===== src/rtl/handshake_pkg.sv =====
// Shared types and constants for the processor/peripheral send/ack handshake.
package handshake_pkg;

  typedef enum logic {
    IDLE = 1'b0,
    ACK  = 1'b1
  } state_t;

  localparam logic [1:0] SEND_IDLE = 2'b00;
  localparam logic [1:0] SEND_REQ  = 2'b01;
  localparam logic [1:0] ACK_OFF   = 2'b00;
  localparam logic [1:0] ACK_ON    = 2'b01;

  // Default data width, matching the processor dado bus.
  localparam int DW_DEFAULT = 16;

endpackage


===== src/rtl/periph_fifo.sv =====
// First-word-fall-through circular FIFO holding words accepted from the processor.
module periph_fifo #(
  parameter int DEPTH = 4,
  parameter int DW    = 16
) (
  input  logic          clk,
  input  logic          rst,
  input  logic          push,
  input  logic [DW-1:0] din,
  input  logic          pop,
  output logic [DW-1:0] dout,
  output logic          empty,
  output logic          full
);

  localparam int AW = $clog2(DEPTH);

  logic [DW-1:0] mem [DEPTH];
  logic [AW-1:0] wr_ptr;
  logic [AW-1:0] rd_ptr;
  logic [AW:0]   count;

  // Storage write; contents are never reset, the pointers decide what is valid.
  always_ff @(posedge clk) begin
    if (push) begin
      mem[wr_ptr] <= din;
    end
  end

  // Pointer and occupancy bookkeeping; pointers wrap naturally modulo DEPTH.
  always_ff @(posedge clk or posedge rst) begin
    if (rst) begin
      wr_ptr <= '0;
      rd_ptr <= '0;
      count  <= '0;
    end else begin
      if (push) begin
        wr_ptr <= wr_ptr + 1'b1;
      end
      if (pop) begin
        rd_ptr <= rd_ptr + 1'b1;
      end
      case ({push, pop})
        2'b10:   count <= count + 1'b1;
        2'b01:   count <= count - 1'b1;
        default: count <= count;
      endcase
    end
  end

  // Head word is read asynchronously so it is visible right after the writing edge.
  assign dout  = mem[rd_ptr];
  assign empty = (count == '0);
  assign full  = (count == (AW + 1)'(DEPTH));

endmodule


===== src/rtl/fsm_periferico.sv =====
// Peripheral-side 4-phase handshake receiver: buffers each request word in a FIFO,
// stalls ack while the FIFO is full, and counts accepted words and illegal requests.
module fsm_periferico
  import handshake_pkg::*;
#(
  parameter int DEPTH = 4,
  parameter int DW    = DW_DEFAULT
) (
  input  logic          clk,
  input  logic          rst,
  input  logic [1:0]    send,
  input  logic [DW-1:0] dado,
  output logic [1:0]    ack,
  output logic          out_valid,
  output logic [DW-1:0] out_data,
  input  logic          out_ready,
  output logic [15:0]   rx_count,
  output logic [7:0]    err_count,
  output logic          full
);

  state_t state;
  state_t state_next;
  logic   push;
  logic   pop;
  logic   empty;
  logic   illegal;

  assign illegal   = send[1];
  assign out_valid = !empty;
  assign pop       = out_valid && out_ready;
  assign ack       = (state == ACK) ? ACK_ON : ACK_OFF;

  periph_fifo #(
    .DEPTH (DEPTH),
    .DW    (DW)
  ) u_fifo (
    .clk   (clk),
    .rst   (rst),
    .push  (push),
    .din   (dado),
    .pop   (pop),
    .dout  (out_data),
    .empty (empty),
    .full  (full)
  );

  // State register.
  always_ff @(posedge clk or posedge rst) begin
    if (rst) begin
      state <= IDLE;
    end else begin
      state <= state_next;
    end
  end

  // Next state and push decision; a request seen while full is simply retried next cycle.
  always_comb begin
    state_next = state;
    push       = 1'b0;
    case (state)
      IDLE: begin
        if (send == SEND_REQ && !full) begin
          push       = 1'b1;
          state_next = ACK;
        end
      end
      ACK: begin
        if (send == SEND_IDLE) begin
          state_next = IDLE;
        end
      end
      default: state_next = IDLE;
    endcase
  end

  // Accepted-word counter (wraps) and illegal-request counter (saturates).
  always_ff @(posedge clk or posedge rst) begin
    if (rst) begin
      rx_count  <= '0;
      err_count <= '0;
    end else begin
      if (push) begin
        rx_count <= rx_count + 16'd1;
      end
      if (illegal && err_count != 8'hFF) begin
        err_count <= err_count + 8'd1;
      end
    end
  end

endmodule


===== config.mk =====
export PLATFORM = ihp-sg13g2
export DESIGN_NAME = fsm_periferico
export DESIGN_NICKNAME = d
export VERILOG_FILES = /design/src/rtl/handshake_pkg.sv /design/src/rtl/periph_fifo.sv /design/src/rtl/fsm_periferico.sv
export SDC_FILE = /design/constraint.sdc
export NUM_CORES = 1
export LEC_CHECK = 0
export BUFFER_PORTS_ARGS = -buffer_cell sg13g2_buf_2
export CAP_MARGIN = 10
export CORE_ASPECT_RATIO = 1.25
export CORE_MARGIN = 20
export CORE_UTILIZATION = 30
export CTS_BUF_LIST = sg13g2_buf_16
export CTS_CLUSTER_DIAMETER = 150
export DETAILED_ROUTE_END_ITERATION = 7
export PLACE_DENSITY = 0.49
export RECOVER_POWER = 100
export SYNTH_ARGS = -nofsm -noshare
export SYNTH_HDL_FRONTEND = slang
export SYNTH_SLANG_ARGS = --single-unit

===== constraint.sdc =====
create_clock -name clk -period 1.8 [get_ports clk]
set_clock_uncertainty 0.2 [all_clocks]
set_input_delay 0.36 -clock clk [delete_from_list [all_inputs] [get_ports clk]]
set_output_delay 0.36 -clock clk [all_outputs]
set_load 0.005 [all_outputs]

=== Yosys cells after proc, flatten, opt, wreduce, memory -nomap -nowiden ===
Memory sizes are Yosys's and may differ from the RTL's.
Cells that the tools add are included.

* Logic and storage cells: 35
* Register bits after elaboration: 32
* Output and inout port bits: 44
* Bits of input ports: 21
* RAM bits: 64
* Memories: 1

{| class="wikitable"
|+ Memories
! memory !! depth !! bits a word !! rd ports !! clocked after memory_dff !! wr ports !! line !! source
|-
| u_fifo.mem || 4 || 16 || 1 || 0 || 1 || periph_fifo.sv:18 || <nowiki>logic [DW-1:0] mem [DEPTH];</nowiki>
|}

* $add $sub $neg: 6
* Bitwise operators: 1
* Reduce and logical (&&, ||, !) cells: 8
* Multiplexer cells: 8
* Equal/unequal tests: 5

{| class="wikitable"
|+ Operators by type and width
! cell !! count
|-
| $add A16 B1 Y16 const B || 1
|-
| $add A8 B1 Y8 const B || 1
|-
| $ne A8 B8 Y1 const B || 1
|-
| $mux W1 || 6
|-
| $pmux W3 S2 || 1
|-
| $add A2 B1 Y2 const B || 2
|-
| $eq A2 B1 Y1 const B || 2
|-
| $add A3 B1 Y3 const B || 1
|-
| $eq A3 B3 Y1 const B || 1
|-
| $logic_and A1 B1 Y1 || 3
|-
| $logic_not A3 Y1 || 1
|-
| $sub A3 B1 Y3 const B || 1
|-
| $eq A2 B2 Y1 const B || 1
|-
| $logic_not A1 Y1 || 2
|-
| $logic_not A2 Y1 || 1
|-
| $pmux W1 S2 || 1
|-
| $reduce_bool A2 Y1 || 1
|-
| $not A1 Y1 || 1
|}

=== Logic depth before layout (Yosys ltp) ===
Gate-level depths: netlist of the first run.

* Depth after elaboration: 7
* Mapped depth: 8
* Depth with buffers taken out: 5

=== By module ===
Synthesis of the first run repeated with hierarchy kept, for this count alone.

* Cells, all modules: 298
* Area total of the unflattened synthesis: 7807.3 µm²

{| class="wikitable"
|+ Modules (own cells, without submodules)
! module !! cells an instance !! instances !! area each (µm²) !! seq. area each (µm²)
|-
| periph_fifo || 188 || 1 || 5733.5 || 3478.2
|-
| fsm_periferico || 110 || 1 || 2073.8 || 1224.7
|}

=== Worst setup path before layout of the first run ===
Ideal clock, no wire load.

* Kind: register to output
* Start point: register u_fifo.rd_ptr[0]
* End point: output out_data[10]
* Cell stages (with the launch flop): 4
* Required time: 1.240 ns
* Arrival: 0.994 ns
* Slack: 0.246 ns
* Buffers on the path: 2
* Cells stage by stage: dfrbpq_1 > buf_1 > buf_2 > mux4_1

* Word-level cells in the longest chain between the ends: 1

{| class="wikitable"
|+ Ends and longest elaborated chain
! item !! line !! source
|-
| start: declaration || periph_fifo.sv:20 || <nowiki>logic [AW-1:0] rd_ptr;</nowiki>
|-
| start signal: assignment || periph_fifo.sv:41 || <nowiki>rd_ptr <= rd_ptr + 1'b1;</nowiki>
|-
| $mem_v2 Z4 W16 || - ||
|-
| end: declaration || fsm_periferico.sv:15 || <nowiki>output logic [DW-1:0] out_data,</nowiki>
|}

No other way between the ends.

=== Worst setup path after layout of the first run ===
* Start point: register u_fifo.rd_ptr[0]
* End point: output out_data[15]

The elaborated chain is that of the path after synthesis.

==> results.cfg, run 1 <==
[drt]
drt_wl_total_um = 12900
wl_metal3_um = 6100
dr.pass1.iters = 3
antenna_left = 0
vias = 2530
drc = 0
vias_per_cell = 5.70
wl_per_cell_um = 29.0
metal4_length_um = 1
dr.first_iter.drc_count = 75
drt-metal2-wl_um = 6790

[worst_hold_path]
min_from = rx_count[15]
hp-class = reg2reg

[grt]
grt_pass1_vias = 2902
grt_remaining_overflow = 0
antenna_found_initial = 0
grt_first_pass_wirelength_um = 19800
track_usage = 0.0448
grt_max_degree = 17

[synthesis]
synth_seq_cells = 96
synth_area_leader_cell = dfrbpq_1
synth_xor_area_frac = 0.0411
synth-simple-area-share = 0.0734
synth_mux_area_frac = 0.237
syn_avg_cell_area_um2 = 26.4
netlist_top_cells_area = dfrbpq_1 61%, mux2_1 16%, mux4_1 7.9%
yosysUniqueCellTypes = 31
synth_compound_area_frac = 0.0131
syn_inst = 294
yosys_warnings = 1
yosys.area.top_type_share = 0.606
netlist_area_um2 = 7760
ys_seq_area_frac = 0.606
synth_comb_area_leader = multiplexers

[place]
routabilityCongestion = 0.524
port_buffers = 63
dp_hpwl_um = 9720

[clock_network]
postCtsSetupBuffers = 0
cts_tree = built
numCtsBuffers = 17
cts_resized = 0
clock_sinks = 96
hold_buffers = 0
clock_path_buffers = 2
cts_root_buf = buf_16
clkLatencyLatePin_ps = 210
htree_levels = 4
path_clk_slew_ps = 20

[critical_path]
cp-startpoint = u_fifo.rd_ptr[0]
r2r_cells = 5
rr_endpoint = rx_count[11]
path_class = reg2out
worstReg2RegStart = u_fifo.count[0]
crit_path_end = out_data[15]
crit_arrival_ps = 1140
worstPathMaxFanout = 6
start_kind = register
rrSetupSlack_ps = 260
crit_required_ps = 1240
worst_setup_path_end_kind = output pin

[timing]
fin_crit_ps = 1700
finalSetupViolCount = 0
timing.fmax_ghz = 0.587
rsz0062_at_grt = false
drv_fanout = 1
finalHoldViolCount = 0
slew_violations = 0
slew_headroom = 0.837
min_period_over_period = 0.947
tightest_slew_ps = 408
fin_tns_setup_ps = 0

[power_and_ir_drop]
total_power_mw = 7.94
pwr_density_cell_nw_per_um2 = 839
p_leak_nw = 1030
peakVddDrop_mv = 11.6

[job]
maxCapViolations = 0

[layout]
syn2layout_area_growth_pct = 21.9
layout-drive-gt1-share = 0.0946
fin_nets = 467
mostFrequentLayoutCells = 96 x dfrbpq_1, 68 x mux2_1, 64 x tiehi
antenna_cells = 0
final_common_cell = dfrbpq_1

[run_status]
outcome = finished, violations left
violations = max-fanout violations

[floorplan]
rows = 46
die_h_um = 220
pin_count = 65
die_x_um = 184
initial_core_util = 0.311
die_area_um2 = 40400
tap_cells = 0
design.core.area_um2 = 25000
==> cells in the mapped netlist <==
master and n:
buf_4 3, nor4_2 1, tiehi 1, o21ai_1 3
nand4_1 7, nor3_1 2, buf_8 3, nand3_1 12
xnor2_1 17, nand2b_1 3, or4_1 1, xor2_1 5
buf_2 3, and2_1 3, a22oi_1 1, nand3b_1 4
tielo 1, nand2_1 13, and4_1 2, a21oi_1 7
nor2_1 7, inv_4 1, mux2_1 68, nor2_2 1
nor2b_1 1, inv_1 3, nor4_1 2, buf_1 6
dfrbpq_1 96, or2_1 1, mux4_1 16
==> flip-flops by register name (all words and copies together) (netlist names) <==
register and cells:
u_fifo.mem 64, u_fifo.rd_ptr 2, err_count 8, u_fifo.wr_ptr 2, u_fifo.count 3, rx_count 16, state 1
==> kinds of logic after synthesis <==
family,after synthesis
DFF,96
muxes,84
and+or+nand+nor,60
xor gates and xnor gates,22
buffers and inverters,19
AOI/OAI and AO/OA,11
other,2
==> metal layers <==
layer	global-route usage	vias to the layer above	part of all wire
Metal1	-	1391	-
Metal3	0.0775	2	0.47
Metal4	0	0	0.000078
Metal2	0.105	1137	0.53
Metal5	0	-	0
==> worst max-delay path: stages, from the launching register on <==
cell      delay, ps
dfrbpq_1        300
buf_2           240
mux4_1          290
buf_2            90
==> metrics by stage <==
step | setup WS (ps) | hold slack, ps | cells | utilization | cell area [µm²]
after floorplan | 246 | 68.0 | 357 | - | 8220
after CTS | 39.9 | 89.7 | 444 | 0.383 | 9560
after detailed placement | 125 | 76.6 | 427 | 0.352 | 8790
after global placement | 139 | 80.0 | 427 | 0.352 | 8790
after global routing | 8.20 | 101 | 444 | 0.379 | 9460
final | 95.5 | 88.5 | 444 | 0.379 | 9460
==> cell type report <==
| cell class | instances | area [µm²] |
|---|---|---|
| Timing Repair Buffer | 85 | 666 |
| Tie cell | 65 | 472 |
| Clock buffer | 17 | 771 |
| Multi-Input combinational cell | 177 | 2830 |
| Sequential cell | 96 | 4700 |
| Fill cell | 1511 | 15500 |
| Inverter | 4 | 21.8 |
==> power by group <==
part	switching (mW)	total, mW	internal [mW]
sequential	0.372	4.41	4.04
clock	0.623	1.98	1.36
combinational	0.532	1.54	1.01
==> how the worst min path moves through the flow <==
stage	depth (start not counted)	slack (ps)	end
3_3_place_gp	1	80	rx_count[15]
5_1_grt	1	100	rx_count[15]
3_5_place_dp	1	80	rx_count[15]
6_report	1	90	rx_count[15]
4_1_cts	1	90	rx_count[15]
2_1_floorplan	1	70	rx_count[15]
Power figures use the tool's default switching activity.
==> run 2, diff against run 1 <==
--- a/config.mk
+++ b/config.mk
@@ -13,6 +13,7 @@
 export CTS_BUF_LIST = sg13g2_buf_16
 export CTS_CLUSTER_DIAMETER = 150
 export DETAILED_ROUTE_END_ITERATION = 7
+export MAX_ROUTING_LAYER = Metal4
 export PLACE_DENSITY = 0.49
 export RECOVER_POWER = 100
 export SYNTH_ARGS = -nofsm -noshare
==> results.cfg, run 2 (synthesized netlist as in run 1, its figures left out) <==
[power_and_ir_drop]
power_frac_comb = 0.194
peakVddDrop_mv = 11.6
pwr_density_cell_nw_per_um2 = 839
power_switching_mw = 1.52
p_seq_frac = 0.556
p_leak_nw = 1030
total_power_mw = 7.94
cellInternalPower_mw = 6.41
clkPwrFrac = 0.250
p_sw_frac = 0.192

[critical_path]
path_class = reg2out
slowest_delay_ps = 300
start_kind = register
crit_path_cell_trace = buf_2 -> mux4_1 -> buf_2
worstPathMaxFanout = 6
rrSetupSlack_ps = 260
cpMaxStageDelayCell = dfrbpq_1
r2r_cells = 5
rr_endpoint = rx_count[11]
cpMostUsedCell = buf_2
crit_required_ps = 1240
worstReg2RegStart = u_fifo.count[0]
worst_setup_path_end_kind = output pin
crit_arrival_ps = 1130

[run_status]
violations = max-fanout violations
outcome = finished, violations left

[timing]
timing.fmax_ghz = 0.591
slew_headroom = 0.836
tightest_slew_ps = 411
min_period_over_period = 0.940
fin_tns_setup_ps = 0
fin_crit_ps = 1690
slew_violations = 0
drv_fanout = 1
finalHoldViolCount = 0
rsz0062_at_grt = false
finalSetupViolCount = 0
setup_ws_ps = 109

[worst_hold_path]
min_from = rx_count[15]
min_path_cells = 1
holdPathEnd = rx_count[15]
hp-class = reg2reg

[clock_network]
path_clk_slew_ps = 20
clock_path_buffers = 2
htree_levels = 4
numCtsBuffers = 17
cts_tree = built
clock_sinks = 96
clkLatencyLatePin_ps = 210
postCtsSetupBuffers = 0
cts_root_buf = buf_16
hold_buffers = 0
cts_resized = 0

[layout]
syn2layout_area_growth_pct = 21.9
fin_nets = 467
nFillCells = 1511
mostFrequentLayoutCells = 96 x dfrbpq_1, 68 x mux2_1, 64 x tiehi
regMostFlops = u_fifo.mem
antenna_cells = 0
largest_register_ffs = 64
top_regs = u_fifo.mem (64), rx_count (16), err_count (8)
layout-drive-gt1-share = 0.0946
instances_no_fill = 444
design_area_um2 = 9460
final_common_cell = dfrbpq_1

[drt]
dr.pass1.iters = 4
drt_wl_total_um = 12900
wl_per_cell_um = 29.0
antenna_left = 0
drc = 0
dr.first_iter.drc_count = 75
vias = 2532
vias_per_cell = 5.70

[grt]
grt_first_pass_wirelength_um = 19900
antenna_found_initial = 0
grt_pass1_vias = 2912
track_usage = 0.0622
grt_remaining_overflow = 0
grt_max_degree = 17

[place]
dpl_cell_area_um2 = 8790
port_buffers = 63
routabilityCongestion = 0.651
dp_cells = 427
dp_hpwl_um = 9720
place_ws_ps = 125

[job]
maxCapViolations = 0

[floorplan]
pin_count = 65
design.core.area_um2 = 25000
initial_core_util = 0.311
rows = 46
tap_cells = 0
die_x_um = 184
die_h_um = 220
die_area_um2 = 40400
## run 2: cell counts in the layout (fill, tap and decap cells not counted)
Identical to the previous run, type by type.
## run 2: worst max path at each step
stage / from / end / slack (ps) / cells after the start
global placement: send[1] / rx_count[15] / 140 / 6
CTS: u_fifo.rd_ptr[0] / out_data[15] / 40 / 3
detailed placement: send[1] / u_fifo.mem[0][2] / 120 / 7
floorplan: u_fifo.rd_ptr[0] / out_data[10] / 250 / 3
finish: u_fifo.rd_ptr[0] / out_data[15] / 110 / 3
global route: u_fifo.rd_ptr[0] / out_data[15] / 8 / 3
## run 2: cell type report
type,instances,area (µm²),area share
sequential,96,4700,0.497
multi-input combinational,177,2830,0.299
inverter,4,21.8,0.00230
timing repair buffer,85,666,0.0704
tie,65,472,0.0498
clock buffer,17,771,0.0815
## run 2: critical path: cells and delay by family, from the launching register on
| family | cells | cell delay, ps |
|---|---|---|
| buffers and inverters | 2 | 330 |
| multiplexers | 1 | 290 |
| flip-flops | 1 | 300 |
## run 2: power groups by stage
stage | registers (mW) | logic [mW] | clock network (mW)
2_1_floorplan | 4.30 | 1.15 | 0
3_5_place_dp | 4.45 | 1.68 | 0
6_report | 4.41 | 1.54 | 1.98
3_3_place_gp | 4.44 | 1.68 | 0
5_1_grt | 4.50 | 1.72 | 2.10
4_1_cts | 4.43 | 1.69 | 2.03
## run 2: through the flow
| stage | util | hold slack (ps) |
|---|---|---|
| final | 0.379 | 87.5 |
| after global routing | 0.379 | 101 |
| after CTS | 0.383 | 89.7 |
| after detailed placement | 0.352 | 76.6 |
| after global placement | 0.352 | 80.0 |
| after floorplan | - | 68.0 |
## run 2: metal layers
| metal | GRT usage | part of all wire | vias to the layer above | wire length (µm) |
|---|---|---|---|---|
| Metal1 | - | - | 1388 | - |
| Metal2 | 0.105 | 0.53 | 1144 | 6790 |
| Metal3 | 0.0775 | 0.47 | 0 | 6100 |
| Metal4 | 0 | 0 | 0 | 0 |
| Metal5 | - | 0 | - | 0 |
==> run 3, diff against run 2 <==
--- a/config.mk
+++ b/config.mk
@@ -7,6 +7,8 @@
 export LEC_CHECK = 0
 export BUFFER_PORTS_ARGS = -buffer_cell sg13g2_buf_2
 export CAP_MARGIN = 10
+export CELL_PAD_IN_SITES_DETAIL_PLACEMENT = 1
+export CELL_PAD_IN_SITES_GLOBAL_PLACEMENT = 1
 export CORE_ASPECT_RATIO = 1.25
 export CORE_MARGIN = 20
 export CORE_UTILIZATION = 30
@@ -14,7 +16,7 @@
 export CTS_CLUSTER_DIAMETER = 150
 export DETAILED_ROUTE_END_ITERATION = 7
 export MAX_ROUTING_LAYER = Metal4
-export PLACE_DENSITY = 0.49
+export PLACE_DENSITY = 0.55
 export RECOVER_POWER = 100
 export SYNTH_ARGS = -nofsm -noshare
 export SYNTH_HDL_FRONTEND = slang
==> results.cfg, run 3 (synthesized netlist as in run 1, its figures left out) <==
[run_status]
outcome = finished, violations left
violations = max-fanout violations

[drt]
drt_wl_total_um = 13600
dr.pass1.iters = 4
antenna_left = 0
wl_per_cell_um = 30.5
drc = 0
vias = 2557
vias_per_cell = 5.73
dr.first_iter.drc_count = 73

[place]
dpl_cell_area_um2 = 8790
port_buffers = 63
routabilityCongestion = 0.651
dp_cells = 429
dp_hpwl_um = 10400
place_ws_ps = 34.8

[timing]
drv_fanout = 1
slew_violations = 0
timing.fmax_ghz = 0.615
setup_ws_ps = 173
finalSetupViolCount = 0
finalHoldViolCount = 0
tightest_slew_ps = 351
slew_headroom = 0.860
rsz0062_at_grt = false
min_period_over_period = 0.904
fin_crit_ps = 1630
fin_tns_setup_ps = 0
whs_ps = 75.9

[grt]
grt_first_pass_wirelength_um = 21200
gr-max-usage-layer = Metal2
grt_util_metal2 = 0.120
grt_remaining_overflow = 0
grt.metal3_usage = 0.0766
grt_max_degree = 17
grt_use_metal4 = 0
grt_pass1_vias = 2994
track_usage = 0.0664
antenna_found_initial = 0

[critical_path]
crit_required_ps = 1240
cpMaxStageDelayCell = mux4_1
crit_arrival_ps = 1070
start_kind = register
cpMostUsedCell = buf_1
rrSetupSlack_ps = 200
crit_path_cell_trace = buf_1 -> mux4_1 -> buf_1
worstPathMaxFanout = 6
worst_setup_path_end_kind = output pin
path_class = reg2out
slowest_delay_ps = 320

[layout]
mostFrequentLayoutCells = 96 x dfrbpq_1, 68 x mux2_1, 64 x buf_1, 64 x tiehi, 23 x buf_2
largest_register_ffs = 64
fin_nets = 469
design_area_um2 = 9470
multi_input_area_um2 = 2820
instances_no_fill = 446
seq_area_um2 = 4700
final_common_cell = dfrbpq_1
syn2layout_area_growth_pct = 21.9
layout-drive-gt1-share = 0.0919
regMostFlops = u_fifo.mem
antenna_cells = 0
top_regs = u_fifo.mem (64), rx_count (16), err_count (8)
nFillCells = 1630

[clock_network]
clkLatencyLatePin_ps = 220
cts_tree = built
hold_buffers = 0
postCtsSetupBuffers = 0
cts_root_buf = buf_16
clock_path_buffers = 2
numCtsBuffers = 17
path_clk_slew_ps = 30
htree_levels = 4
clock_sinks = 96
cts_resized = 0

[job]
maxCapViolations = 0

[power_and_ir_drop]
pwr_density_cell_nw_per_um2 = 841
peakVddDrop_mv = 4.98
p_leak_nw = 997

[floorplan]
pin_count = 65
die_area_um2 = 40400
die_x_um = 184
rows = 46
initial_core_util = 0.311
tap_cells = 0
die_h_um = 220
design.core.area_um2 = 25000

[worst_hold_path]
hp-class = reg2reg
-- run 3: area by class of cell --
| cell class | count | share of cell area |
|---|---|---|
| Clock buffer | 17 | 0.0815 |
| Tie cell | 65 | 0.0498 |
| Multi-Input combinational cell | 177 | 0.298 |
| Sequential cell | 96 | 0.497 |
| Inverter | 4 | 0.00288 |
| Timing Repair Buffer | 87 | 0.0711 |
-- run 3: critical path, delay by kind of cell (launching register included) --
kind | cells | cell delay, ps
DFF | 1 | 190
muxes | 1 | 320
buffers and inverters | 2 | 340
-- run 3: path summary, 6_finish.rpt --
path	start	endpoint	cells past startpoint
worst min-delay path	rx_count[15]	rx_count[15]	1
worst max-delay path	u_fifo.rd_ptr[0]	out_data[15]	3
min in group asynchronous	rst	rx_count[5]	2
worst min register to register	rx_count[15]	rx_count[15]	1
worst max register to register	u_fifo.count[0]	u_fifo.mem[3][11]	6
max in group asynchronous	rst	rx_count[3]	3
-- run 3: stage by stage --
stage               total power, mW   util
floorplan                      5.45      -
global placement               6.13  0.352
detailed placement             6.15  0.352
CTS                            8.18  0.383
global route                   8.34  0.379
finish                         7.96  0.379
-- run 3: power breakdown --
| part | internal [mW] | switching, mW |
|---|---|---|
| logic | 1.00 | 0.553 |
| clock network | 1.36 | 0.628 |
| registers | 4.04 | 0.369 |
| total | 6.41 | 1.55 |
-- run 3: routing by layer --
| layer | up-vias | routed length, µm |
|---|---|---|
| Metal1 | 1394 | - |
| Metal2 | 1157 | 7520 |
| Metal3 | 6 | 6030 |
| Metal4 | 0 | 42 |
| Metal5 | - | 0 |
